**src/rtl/vga_timing_gen.sv**
```systemverilog
// ---------------------------------------------------------------------------
// vga_timing_gen
//
// Parametrised VGA raster timing generator. A prescaler divides clk down to
// the pixel rate; horizontal and vertical counters walk the raster in the
// order display, front porch, sync, back porch. Every output is a register
// loaded from the *next* counter values on the tick edge, so the outputs
// always describe the current raster position with no extra latency.
//
// Optional feature macro: VGA_FRAME_COUNT_EN
//   defined   -> 16-bit wrapping frame_count output is present
//   undefined -> no frame_count port or register
//
// Ports:
//   clk          system clock (single domain)
//   reset        asynchronous active-high reset
//   enable       run enable; low freezes prescaler, counters and outputs
//   pix_tick     one-clk pulse per pixel period
//   hsync        horizontal sync, active level HSYNC_POL
//   vsync        vertical sync, active level VSYNC_POL
//   video_on     high inside the active area
//   pixel_x/y    active-area coordinates, 0 outside the active area
//   line_start   one-clk pulse when h_cnt becomes 0
//   frame_start  one-clk pulse when (h_cnt, v_cnt) becomes (0, 0)
//   frame_count  frames started, wrapping (VGA_FRAME_COUNT_EN only)
// ---------------------------------------------------------------------------
module vga_timing_gen #(
    parameter int H_DISPLAY = 800,
    parameter int H_FRONT   = 16,
    parameter int H_SYNC    = 80,
    parameter int H_BACK    = 160,
    parameter int V_DISPLAY = 600,
    parameter int V_FRONT   = 1,
    parameter int V_SYNC    = 3,
    parameter int V_BACK    = 21,
    parameter bit HSYNC_POL = 1'b1,
    parameter bit VSYNC_POL = 1'b1,
    parameter int CLK_DIV   = 1,
    parameter int CW        = 12
) (
    input  logic          clk,
    input  logic          reset,
    input  logic          enable,
    output logic          pix_tick,
    output logic          hsync,
    output logic          vsync,
    output logic          video_on,
    output logic [CW-1:0] pixel_x,
    output logic [CW-1:0] pixel_y,
    output logic          line_start,
    output logic          frame_start
`ifdef VGA_FRAME_COUNT_EN
    ,
    output logic [15:0]   frame_count
`endif
);

    localparam int H_TOTAL = H_DISPLAY + H_FRONT + H_SYNC + H_BACK;
    localparam int V_TOTAL = V_DISPLAY + V_FRONT + V_SYNC + V_BACK;

    localparam logic [CW-1:0] H_LAST     = CW'(H_TOTAL - 1);
    localparam logic [CW-1:0] V_LAST     = CW'(V_TOTAL - 1);
    localparam logic [CW-1:0] H_DISP_C   = CW'(H_DISPLAY);
    localparam logic [CW-1:0] V_DISP_C   = CW'(V_DISPLAY);
    localparam logic [CW-1:0] HS_FIRST   = CW'(H_DISPLAY + H_FRONT);
    localparam logic [CW-1:0] HS_LAST    = CW'(H_DISPLAY + H_FRONT + H_SYNC - 1);
    localparam logic [CW-1:0] VS_FIRST   = CW'(V_DISPLAY + V_FRONT);
    localparam logic [CW-1:0] VS_LAST    = CW'(V_DISPLAY + V_FRONT + V_SYNC - 1);

    // Prescaler width; a one-bit counter that never leaves 0 covers CLK_DIV=1.
    localparam int DW = (CLK_DIV > 1) ? $clog2(CLK_DIV) : 1;
    localparam logic [DW-1:0] DIV_LAST = DW'(CLK_DIV - 1);

    logic [DW-1:0] r_div_cnt;
    logic [CW-1:0] r_h_cnt;
    logic [CW-1:0] r_v_cnt;

    logic          w_tick;
    logic          w_h_last;
    logic          w_v_last;
    logic [CW-1:0] w_h_next;
    logic [CW-1:0] w_v_next;
    logic          w_video_next;
    logic          w_hs_active;
    logic          w_vs_active;

    assign w_tick   = enable && (r_div_cnt == DIV_LAST);
    assign w_h_last = (r_h_cnt == H_LAST);
    assign w_v_last = (r_v_cnt == V_LAST);

    // Position after the pending tick; outputs are decoded from these so they
    // land on the same edge as the counter advance.
    assign w_h_next = w_h_last ? '0 : r_h_cnt + 1'b1;
    assign w_v_next = !w_h_last ? r_v_cnt : (w_v_last ? '0 : r_v_cnt + 1'b1);

    assign w_video_next = (w_h_next < H_DISP_C) && (w_v_next < V_DISP_C);
    assign w_hs_active  = (w_h_next >= HS_FIRST) && (w_h_next <= HS_LAST);
    assign w_vs_active  = (w_v_next >= VS_FIRST) && (w_v_next <= VS_LAST);

    always_ff @(posedge clk or posedge reset) begin
        if (reset) begin
            // Parked on the last position so the first tick enters (0,0).
            r_div_cnt   <= '0;
            r_h_cnt     <= H_LAST;
            r_v_cnt     <= V_LAST;
            pix_tick    <= 1'b0;
            hsync       <= ~HSYNC_POL;
            vsync       <= ~VSYNC_POL;
            video_on    <= 1'b0;
            pixel_x     <= '0;
            pixel_y     <= '0;
            line_start  <= 1'b0;
            frame_start <= 1'b0;
`ifdef VGA_FRAME_COUNT_EN
            frame_count <= '0;
`endif
        end else begin
            pix_tick    <= w_tick;
            line_start  <= 1'b0;
            frame_start <= 1'b0;

            // With enable low the prescaler holds mid-pixel and resumes later.
            if (enable) begin
                r_div_cnt <= w_tick ? '0 : r_div_cnt + 1'b1;
            end

            if (w_tick) begin
                r_h_cnt     <= w_h_next;
                r_v_cnt     <= w_v_next;
                video_on    <= w_video_next;
                pixel_x     <= w_video_next ? w_h_next : '0;
                pixel_y     <= w_video_next ? w_v_next : '0;
                hsync       <= w_hs_active ? HSYNC_POL : ~HSYNC_POL;
                vsync       <= w_vs_active ? VSYNC_POL : ~VSYNC_POL;
                line_start  <= w_h_last;
                frame_start <= w_h_last && w_v_last;
`ifdef VGA_FRAME_COUNT_EN
                if (w_h_last && w_v_last) begin
                    frame_count <= frame_count + 16'd1;
                end
`endif
            end
        end
    end

endmodule
```
**config.mk**
```make
export PLATFORM = asap7
export DESIGN_NAME = vga_timing_gen
export DESIGN_NICKNAME = d
export VERILOG_FILES = /design/src/rtl/vga_timing_gen.sv
export SDC_FILE = /design/constraint.sdc
export NUM_CORES = 1
export LEC_CHECK = 0
export ABC_AREA = 1
export CORE_MARGIN = 1.5
export CORE_UTILIZATION = 60
export CORNER = BC
export DETAILED_ROUTE_END_ITERATION = 8
export DONT_BUFFER_PORTS = 1
export PLACE_DENSITY = 0.78
export SYNTH_ARGS = -nofsm -noshare
export SYNTH_HDL_FRONTEND = slang
export SYNTH_SLANG_ARGS = --single-unit
```
**constraint.sdc**
```tcl
# times in ps, capacitances in fF
create_clock -name clk -period 290 [get_ports clk]
set_input_delay 0 -clock clk [delete_from_list [all_inputs] [get_ports clk]]
set_output_delay 0 -clock clk [all_outputs]
set_load 2 [all_outputs]
```
Word level (Yosys, flattened, before mapping)
Index checks and enable logic that the tools add are counted.
- flip-flop bits (word level): 55
- input port bits: 3
- logic and storage cells: 38
- $add $sub $neg: 3
- order comparisons: 6
- eq/ne operators: 2
- multiplexer cells: 10
- bitwise gates (word level): 1
- reduce and logical (&&, ||, !) cells: 5
- operators with widths (operator ; number):
    2-to-1 mux 12 bit ; 5
    adder 12 x 1 -> 12 bit, second input constant ; 2
    greater-or-equal comparator 12 x 10 -> 1 bit, second input constant ; 2
    <= comparator 12 x 10 -> 1 bit, second input constant ; 2
    less-than comparator 12 x 10 -> 1 bit, second input constant ; 2
    == test 12 x 10 -> 1 bit, second input constant ; 1
    == test 12 x 11 -> 1 bit, second input constant ; 1
    logical AND 1 bit ; 5
    2-to-1 mux 1 bit ; 5
    adder 1 bit, second input constant ; 1
    NOT 1 bit ; 1

Logic depth before layout (Yosys ltp)
Gate-level depths: netlist of run 1.
- depth after elaboration: 6
- mapped depth: 15

Least setup slack after synthesis of run 1
OpenSTA, ideal clock, no wires.
- path type: reg2reg
- start point: register r_h_cnt[0]
- end point: register pixel_y[8]
- setup time: 15.2 ps
- arrival time: 237.4 ps
- required time: 274.8 ps
- path slack: 37.4 ps
- stages on the path, launching flop included: 14
- cells stage by stage: DFFASRHQNx1 > NOR2x2 > AND2x2 > NAND2x2 > NOR2x1 > NAND2x1 > NOR2x1 > XOR2x2 > NAND2x2 > INVx2 > AOI21x1 > NAND2x2 > BUFx12f > OAI21x1
- longest elaborated chain between the ends: 5
- elaborated cells between the ends (all ways): 8
- RTL lines (element ; RTL line ; source):
    from (decl) ; 75 ; logic [CW-1:0] r_h_cnt;
    from (signal assigned) ; 128 ; r_h_cnt <= w_h_next;
    adder 12 x 1 -> 12 bit or == test 12 x 11 -> 1 bit (tied branches) ; 93, 88 ;
    2-to-1 mux 12 bit (on tied branches) ; 93, 94 ;
    less-than comparator 12 x 10 -> 1 bit ; 96 ; assign w_video_next = (w_h_next < H_DISP_C) && (w_v_next < V_DISP_C);
    logical AND 1 bit ; 96 ;
    2-to-1 mux 12 bit (*) ; 132 ; pixel_y <= w_video_next ? w_v_next : '0;
    to (signal assigned) ; 132 ;
    to (decl) ; 49 ; output logic [CW-1:0] pixel_y,
Mark *: on every way between the ends. The rest lies on a longest branch, timed or not.
A chain may end at the register's enable or synchronous reset.

Worst setup path after layout of run 1
- start point: register r_v_cnt[3]
- end point: register pixel_x[4]
- longest elaborated chain between the ends: 6
- elaborated cells between the ends (all ways): 7
- RTL lines (element ; RTL line ; source):
    from (decl) ; 76 ; logic [CW-1:0] r_v_cnt;
    from (signal assigned) ; 129 ; r_v_cnt <= w_v_next;
    adder 12 x 1 -> 12 bit or == test 12 x 10 -> 1 bit (tied branches) ; 94, 89 ;
    2-to-1 mux 12 bit ; 94 ; assign w_v_next = !w_h_last ? r_v_cnt : (w_v_last ? '0 : r_v_cnt + 1'b1);
    2-to-1 mux 12 bit (*) ; 94 ;
    less-than comparator 12 x 10 -> 1 bit (*) ; 96 ;
    logical AND 1 bit (*) ; 96 ;
    2-to-1 mux 12 bit (*) ; 131 ; pixel_x <= w_video_next ? w_h_next : '0;
    to (signal assigned) ; 131 ;
    to (decl) ; 48 ; output logic [CW-1:0] pixel_x,
Marks and branches as above.

==> reports/metrics.cfg, run 1 <==
[outcome]
outcome = finished, final reports clean

[power]
power_mw = 0.721
power_density_nw_per_um2 = 12800
p_leak_nw = 27.3
ir_drop_v = 0.00315

[route]
dr.pass1.iters = 3
first_iter_violations = 44
drtAntennaViolNets = 0
drc_errors = 0
routed_wl_um = 848
routedWlPerCell_um = 1.61
vias = 3242
drt-vias-per-instance = 6.15

[clocking]
root_buffer = BUFx2
h-tree-depth = 2
cts_tree = built
insertion_delay_ps = 44
clkTransAtPathRegs_ps = 37
clockBufferDepth = 2
numCtsBuffers = 5
cts_setup_buffers = 0
cts.sinks = 51

[finish]
area_growth_pct = 7.36
final_cells = 527
stdcell_area_um2 = 56.1
drive_gt1_share_pct = 18.1
nets = 461
diodes = 0
fillers = 480
final_util_pct = 65.9

[worst_setup_path]
cp_max_fo = 11
crit_end = pixel_x[4]$_DFFE_PP0P_
worstReg2RegEnd = pixel_x[4]$_DFFE_PP0P_
max_stage_delay_ps = 68
r2r-start = r_v_cnt[3]$_DFFE_PP0P_
path_class = reg2reg
cp.arrival_ps = 306
critPathLaunchType = flip-flop
r2r_cells = 11
worst-path-stages = 11
startpoint = r_v_cnt[3]$_DFFE_PP0P_
end_kind = flip-flop
critical_path_required_ps = 319
reg2reg_slack_ps = 13
cp.buffers_inverters = 1
crit_path_top_delay_cell = DFFASRHQNx1
crit_chain = NOR2x1 -> NAND2x1 -> NOR2x1 -> NAND3x1 -> NOR2x1 -> XOR2x2 -> NAND2x2 -> INVx2 -> AOI21x1 -> NAND2x2 -> OAI21x1
critPathTopFamily = simple AND/OR/NAND/NOR gates
crit_top_cell = NOR2x1

[place]
port_buffers = 0
dp_cells = 510
place_area_um2 = 54.7
place_congestion = 0.573
hpwl_um = 649

[job]
cap_violations = 0

[sta]
fmax_ghz = 3.61
min_period_ps = 277
fin_hold_ws_ps = 3.92
relSlewSlack_pct = 52.6
drv_slew = 0
worst_pin_slew_ps = 152
setup_violations = 0
skew_ps = 5.46
finalHoldViolCount = 0
finalCritPeriodShare_pct = 95.5
rsz0062_at_grt = yes

[synth]
ys_warn_count = 1
synth.most_common_cell = INVx1
synth_cell_types = 33
ys_seq_area_share_pct = 37.0
yosysTopAreaCell = DFFASRHQNx1
synth_async_sr_flop_share_pct = 100
synth_common_cells = INVx1, NOR2x1, DFFASRHQNx1, NAND2x1, OAI21x1
ys_top_cells_by_area = DFFASRHQNx1, NOR2x1, OAI21x1, INVx1, NAND2x1
syn_area_um2 = 52.3
synth.top_cell.area_share_pct = 37.0
synth_area_per_cell_um2 = 0.131
synthFlopType = DFFASRHQNx1
synth_seq_cells = 51
postSynthCellCount = 398

[grt]
grt_use_m3_pct = 14.2
grt_pass1_wl_mm = 1.42
globalRouteOverflowTotal = 0
top_usage_layer = M2
grt_pass1_vias = 2982
use_m4_pct = 1.79
grt_usage_pct = 7.04
grt_max_degree = 57
gr-usage-m2_pct = 16.9

[floorplan]
rows = 34
coreArea_um2 = 85.3
die_y_um = 12.3
boundaryPins = 33
die-area_um2 = 152
initial_core_util_pct = 61.3
die_w_um = 12.3

[min_path]
worstHoldPathType = in2reg

-- power breakdown --
group          switching (mW)  internal [mW]
clock network          0.0904         0.0447
logic                   0.192          0.106
registers              0.0468          0.241
-- state kept, by name (all words and copies together) (netlist names) --
name         cells
frame_start      1
hsync            1
line_start       1
pix_tick         1
pixel_x         10
pixel_y         10
r_div_cnt        1
r_h_cnt         12
r_v_cnt         12
video_on         1
vsync            1
-- area by class of cell --
cell class	count	area [um2]	area share [%]
multi-input cells	244	26.3	46.8
flip-flops and latches	51	19.3	34.4
inverters	78	3.56	6.34
tie cells	55	2.41	4.28
well taps	68	1.98	3.53
repair buffers	23	1.90	3.38
clock buffers	6	0.539	0.961
clock inverters	2	0.175	0.312
-- cell usage in the layout (no fill, tap or decap) --
| cell type | n |
|---|---|
| AND4x1 | 1 |
| BUFx3 | 15 |
| OR3x1 | 1 |
| NOR3x1 | 9 |
| AO21x1 | 21 |
| BUFx2 | 13 |
| NOR2x2 | 6 |
| NAND2x2 | 10 |
| XNOR2x2 | 2 |
| NAND2x1 | 34 |
| BUFx8 | 1 |
| INVx5 | 2 |
| NOR2x1 | 62 |
| AND3x1 | 6 |
| AOI21x1 | 23 |
| NAND3x2 | 1 |
| DFFASRHQNx1 | 51 |
| INVx1 | 72 |
| OA21x2 | 4 |
| OAI22x1 | 1 |
| XOR2x2 | 10 |
| AND2x2 | 13 |
| TIEHIx1 | 51 |
| INVx3 | 2 |
| NAND3x1 | 7 |
| TIELOx1 | 4 |
| INVx2 | 4 |
| OAI21x1 | 31 |
| OR4x1 | 2 |
-- stage by stage --
stage          worst slack, ps  setup TNS [ps]
4_1_cts                   5.08               0
3_3_place_gp              15.0               0
3_5_place_dp              10.4               0
6_report                  13.2               0
5_1_grt                -0.0463         -0.0463
2_1_floorplan             37.4               0
-- worst min path at each step --
| stage | startpoint | endpoint | slack [ps] | cells after the start |
|---|---|---|---|---|
| 6_report | enable | pixel_x[7]$_DFFE_PP0P_ | 4 | 4 |
| 5_1_grt | enable | r_div_cnt$_DFFE_PP0P_ | 4 | 6 |
| 4_1_cts | reset | pixel_y[0]$_DFFE_PP0P_ | 0.3 | 4 |
| 3_5_place_dp | enable | r_div_cnt$_DFFE_PP0P_ | -4 | 1 |
| 3_3_place_gp | enable | r_div_cnt$_DFFE_PP0P_ | -4 | 1 |
| 2_1_floorplan | enable | r_div_cnt$_DFFE_PP0P_ | -4 | 1 |
-- kinds of logic after synthesis --
group | after synthesis | synth area share, %
AO/OA/AOI/OAI | 80 | 16.6
flip-flops | 51 | 37.0
other | 2 | 0.167
buffers and inverters | 102 | 12.9
XOR/XNOR | 12 | 3.68
AND/OR/NAND/NOR | 151 | 29.6
-- worst reg2reg max path, stage by stage (launching register included) --
cell and delay (ps):
DFFASRHQNx1 68, NOR2x1 25, NAND2x1 16, NOR2x1 16, NAND3x1 20, NOR2x1 12, XOR2x2 25, NAND2x2 13
INVx2 8, AOI21x1 20, NAND2x2 25, OAI21x1 17
-- metal layers --
| metal | routed length [um] | vias up |
|---|---|---|
| M7 | 0 | - |
| M4 | 68 | 22 |
| M1 | - | 1265 |
| M6 | 0 | 0 |
| M3 | 418 | 156 |
| M2 | 345 | 1799 |
| M5 | 15 | 0 |
-- what timing repair did --
| item | 4_1_cts | 5_1_grt |
|---|---|---|
| setup endpoints to repair | 0 | 21 |
| resized for setup | 0 | 1 |
| hold buffers | 7 | 1 |
| hold endpoints to repair | 52 | 2 |
No activity file was read; power rests on OpenSTA's default activity.
==> run 2: changes to the inputs <==
ABC_AREA = unset   (was 1)
==> run 2 against run 1 <==
Compared with the run above: worst setup slack better by 0.44 ps; clock skew decreased by 1.2 ps; maximum frequency rose by 0.16%; total power down 14%; area after synthesis shrank 17%; utilization increased by 2.1 points; via count fell by 12%; clock power decreased by 16%; sequential share of layout area up 5.7 points; cell area fell by 14%; first-iteration DRC count up 100%; routed wire length down 13%; critical endpoint is now video_on$_DFFE_PP0P_; largest cell class unchanged; largest power group unchanged; highest routed layer unchanged.
==> reports/metrics.cfg, run 2 <==
[synth]
synth.top_cell.area_share_pct = 44.4
ys_warn_count = 1
synth_async_sr_flop_share_pct = 100
ys_top_cells_by_area = DFFASRHQNx1, AO22x2, AND3x1, INVx1, XNOR2x2
synth_area_per_cell_um2 = 0.145
synth_seq_cells = 51
synthFlopType = DFFASRHQNx1
ys_seq_area_share_pct = 44.4
synth_common_cells = DFFASRHQNx1, INVx1, AND3x1, AO22x2, BUFx2
yosysTopAreaCell = DFFASRHQNx1
syn_area_um2 = 43.5
postSynthCellCount = 300
synth_cell_types = 33
synth.most_common_cell = DFFASRHQNx1

[finish]
nets = 365
layout_common_cells = DFFASRHQNx1, TIEHIx1, INVx1, BUFx3, AND3x1
final_util_pct = 67.9
drive_gt1_share_pct = 29.6
area_growth_pct = 10.7
diodes = 0
reg.largest.list = r_h_cnt (12), r_v_cnt (12)

[sta]
setup_violations = 0
finalHoldViolCount = 0
skew_ps = 4.22
worst_pin_slew_ps = 182
finalCritPeriodShare_pct = 95.3
relSlewSlack_pct = 43.2
fmax_ghz = 3.62
drv_slew = 0
rsz0062_at_grt = no
min_period_ps = 276
tns_ps = 0

[worst_setup_path]
critical_path_required_ps = 321
cp.arrival_ps = 307
r2r-start = r_h_cnt[1]$_DFFE_PP1P_
end_kind = flip-flop
critPathLaunchType = flip-flop
cp_max_fo = 20
startpoint = r_h_cnt[1]$_DFFE_PP1P_
path_class = reg2reg

[route]
drtAntennaViolNets = 0
vias = 2863
drt-vias-per-instance = 6.75
first_iter_violations = 89
wl_m2_um = 279
routed_wl_um = 740
routedWlPerCell_um = 1.75
m4WireLength_um = 85
drc_errors = 0
wl_m3_um = 360
dr.pass1.iters = 2

[place]
port_buffers = 0
hpwl_um = 542
place_congestion = 0.522

[clocking]
cts_setup_buffers = 0
h-tree-depth = 2
cts_tree = built
clkTransAtPathRegs_ps = 33
clockBufferDepth = 2
insertion_delay_ps = 42
numCtsBuffers = 5
cts.sinks = 51
root_buffer = BUFx2

[grt]
grt_usage_pct = 6.91
grt_max_degree = 52
grt_pass1_wl_mm = 1.24
grt_pass1_vias = 2575
globalRouteOverflowTotal = 0

[floorplan]
die-area_um2 = 133
boundaryPins = 33
die_w_um = 11.5
initial_core_util_pct = 61.3
coreArea_um2 = 71.0
rows = 31
die_y_um = 11.5

[job]
cap_violations = 0

[min_path]
worstHoldPathType = in2reg
min-delay-start = enable

[power]
p_sw_mw = 0.238
seqPwrFrac_pct = 39.9
power.internal_mw = 0.385
power_frac_clock_pct = 18.1
power_mw = 0.623
ir_drop_v = 0.00424
p_leak_nw = 25.4
power_density_nw_per_um2 = 12900
comb_power_share_pct = 42.0
switching_share_pct = 38.2

[outcome]
outcome = finished, final reports clean

-- run 2: power by group through the flow --
stage          Sequential (mW)  Clock, mW  Combinational, mW
6_report                 0.249      0.113              0.262
3_3_place_gp             0.254          0              0.257
2_1_floorplan            0.253          0              0.234
4_1_cts                  0.248      0.114              0.261
5_1_grt                  0.251      0.122              0.273
3_5_place_dp             0.255          0              0.258
-- run 2: final cells by class --
cell class,instances,area [um2]
inverter,38,1.66
clock buffer,5,0.365
fill,391,22.8
clock inverter,2,0.160
timing repair buffer,30,2.57
tie,55,2.41
multi-input combinational,181,19.9
tap,62,1.81
sequential,51,19.3
-- run 2: per-stage QoR --
step                      hold WS, ps  std cells  cell area [um2]  setup WS, ps
final                            11.0        424             48.2          13.6
after floorplan                 -4.25        353             45.8          32.7
after detailed placement        -3.69        409             47.1          19.2
after global placement          -3.81        409             47.1          23.2
after global routing             11.5        424             48.2          5.88
after CTS                        10.3        424             48.2          15.0
-- run 2: timing repair --
| item | in CTS | in global routing |
|---|---|---|
| resized for setup | 0 | 0 |
| endpoints found under the hold margin | 55 | 0 |
| hold buffers | 8 | 0 |
-- run 2: metal layers --
metal	track usage, %	vias to the layer above	part of all wire, %
M7	0	-	0
M2	16.6	1591	38
M3	13.9	177	49
M4	1.78	22	11
M6	0	0	0
M5	1.29	0	1.9
M1	-	1073	-
-- run 2: kinds of logic after synthesis --
| family | after synthesis | share of synthesized area (%) |
|---|---|---|
| and+or+nand+nor | 107 | 23.4 |
| AOI/OAI and AO/OA | 54 | 14.9 |
| buffers and inverters | 66 | 9.68 |
| DFF | 51 | 44.4 |
| xor gates and xnor gates | 20 | 7.37 |
| other | 2 | 0.201 |
-- run 2: worst max-delay path, cell delays in order, from the launching register on --
cell and delay, ps:
DFFASRHQNx1 54, OR5x1 55, OR4x2 46, NOR3x1 12, AO21x1 15, AND3x1 20
OA21x2 38, AO21x2 23
-- run 2: final timing paths --
check	end	slack [ps]	cells after the start
hold / removal	r_div_cnt$_DFFE_PP0P_	11	6
min in group asynchronous	pixel_y[2]$_DFFE_PP0P_	22	5
setup / recovery	video_on$_DFFE_PP0P_	14	7
hold reg to reg	hsync$_DFFE_PP0P_	54	2
max in group asynchronous	r_h_cnt[10]$_DFFE_PP1P_	189	5
setup reg to reg	video_on$_DFFE_PP0P_	14	7
==> run 3: changes to the inputs <==
BUFFER_PORTS_ARGS = -buffer_cell BUFx2_ASAP7_75t_R   (was unset)
CORE_MARGIN = unset   (was 1.5)
CORE_UTILIZATION = 59   (was 60)
DONT_BUFFER_PORTS = unset   (was 1)
PLACE_DENSITY = 0.81   (was 0.78)
==> run 3 against run 2 <==
Compared with the run above: sequential share of layout area decreased by 1.6 points; maximum frequency decreased by 0.78%; critical path type unchanged; the flow now finishes with violations (negative hold slack); clock skew increased by 0.97 ps; register-to-register slack got worse by 2 ps; worst setup slack got worse by 2.2 ps; clock power about the same; flip-flop and latch count unchanged; routed wire length increased by 1.1%; non-clock buffer count increased by 27.
==> reports/metrics.cfg, run 3 (synthesis results as in run 2) <==
[sta]
tns_ps = 0
setup_violations = 0
finalHoldViolCount = 2
fmax_ghz = 3.59
skew_ps = 5.18
fin_hold_ws_ps = -0.139
rsz0062_at_grt = no
finalCritPeriodShare_pct = 96.1
min_period_ps = 279
relSlewSlack_pct = 60.4
worst_pin_slew_ps = 127
drv_slew = 0

[worst_setup_path]
critPathLaunchType = flip-flop
max_stage_delay_ps = 60
crit_chain = OR5x1 -> OR2x2 -> OR4x1 -> OR5x1 -> AOI22x1 -> OA21x2 -> AO22x2
crit_top_cell = OR5x1
path_class = reg2reg
end_kind = flip-flop
cp.arrival_ps = 308
cp_max_fo = 20
critical_path_required_ps = 319
crit_path_top_delay_cell = DFFASRHQNx1

[finish]
stdcell_area_um2 = 50.1
nets = 392
area_growth_pct = 15.2
reg.largest.list = r_h_cnt (12), r_v_cnt (12)
drive_gt1_share_pct = 34.4
diodes = 0
fillers = 380
seqCellArea_um2 = 19.3
layout_common_cells = DFFASRHQNx1, TIEHIx1, INVx1, BUFx2, BUFx3
multiInputGateArea_um2 = 19.9

[power]
comb_power_share_pct = 41.5
p_leak_nw = 27.4
switching_share_pct = 38.6
p_sw_mw = 0.241
power_density_nw_per_um2 = 12500
ir_drop_v = 0.00423
seqPwrFrac_pct = 40.2
power_frac_clock_pct = 18.3
power.internal_mw = 0.383

[floorplan]
die-area_um2 = 112
initial_core_util_pct = 60.9
rows = 31
die_y_um = 10.6
boundaryPins = 33
die_w_um = 10.6
coreArea_um2 = 71.4

[route]
m4WireLength_um = 74
top_layer = M5
drtAntennaViolNets = 0
wl_m3_um = 364
dr.pass1.iters = 4
wl_m2_um = 289
drc_errors = 0
drt-vias-per-instance = 6.61
routed_wl_um = 748
routedWlPerCell_um = 1.66
vias = 2983
first_iter_violations = 84

[grt]
grt_usage_pct = 8.54
grt_pass1_wl_mm = 1.26
grt_pass1_vias = 2714
grt_max_degree = 52
globalRouteOverflowTotal = 0

[clocking]
cts_tree = built
root_buffer = BUFx2
cts.sinks = 51
clkTransAtPathRegs_ps = 34
insertion_delay_ps = 43
clockBufferDepth = 2
numCtsBuffers = 5
h-tree-depth = 2
cts_setup_buffers = 0

[place]
hpwl_um = 554
port_buffers = 28
place_area_um2 = 49.2
place_congestion = 0.549

[outcome]
outcome = complete, but fails checks
violations = negative hold slack

[job]
cap_violations = 0

[min_path]
worstHoldPathType = in2async

## run 3: cell types whose count changed in the layout (fill, tap and decap cells not counted), sizes merged
cell / previous run / this run
BUF: 35 / 62
## run 3: area by class of cell
type                       instances  area share (%)
clock buffer                       5           0.727
clock inverter                     2           0.320
inverter                          38            3.32
multi-input combinational        181            39.7
sequential                        51            38.6
tap                               62            3.61
tie                               55            4.80
timing repair buffer              57            8.99
## run 3: per-layer routing
metal  global-route usage (%)  vias to the layer above
M7                          0                        -
M6                          0                        0
M5                       2.04                        0
M4                       2.29                       24
M3                       16.8                      189
M2                       20.6                     1643
M1                          -                     1127
## run 3: worst paths after layout
path / start / to / slack [ps] / cells after the start
max: r_h_cnt[3]$_DFFE_PP1P_ / pixel_x[7]$_DFFE_PP0P_ / 11 / 7
min: reset / pixel_y[7]$_DFFE_PP0P_ / -0.1 / 4
max reg2reg: r_h_cnt[3]$_DFFE_PP1P_ / pixel_x[7]$_DFFE_PP0P_ / 11 / 7
min reg2reg: hsync$_DFFE_PP0P_ / hsync$_DFFE_PP0P_ / 47 / 2
max in group asynchronous: reset / r_h_cnt[3]$_DFFE_PP1P_ / 228 / 4
min in group clk: enable / r_div_cnt$_DFFE_PP0P_ / 9 / 6
## run 3: through the flow
step | total power, mW | util (%) | instances | worst slack (ps) | hold WS, ps
after floorplan | 0.487 | - | 353 | 32.7 | -4.25
after global placement | 0.511 | 68.9 | 439 | 23.0 | 11.8
after detailed placement | 0.514 | 68.9 | 439 | 21.4 | 11.6
after CTS | 0.624 | 70.2 | 451 | 15.0 | 0.711
after global routing | 0.644 | 70.2 | 451 | 6.75 | 1.17
final | 0.624 | 70.2 | 451 | 11.4 | -0.139
## run 3: power by group through the flow
| stage | clock (mW) | combinational (mW) | sequential, mW |
|---|---|---|---|
| finish | 0.114 | 0.259 | 0.251 |
| detailed placement | 0 | 0.257 | 0.257 |
| CTS | 0.115 | 0.258 | 0.251 |
| global placement | 0 | 0.254 | 0.257 |
| global route | 0.122 | 0.269 | 0.253 |
| floorplan | 0 | 0.234 | 0.253 |
## run 3: worst max-delay path: cells and delay by family (launching register included)
kind / cells / cell delay (ps)
AO/OA/AOI/OAI: 3 / 71
flip-flops: 1 / 60
AND/OR/NAND/NOR: 4 / 127
## run 3: what timing repair did
item                      in CTS  in global routing
hold endpoints to repair      44                  0
hold buffers                   5                  0
resized for setup              0                  0
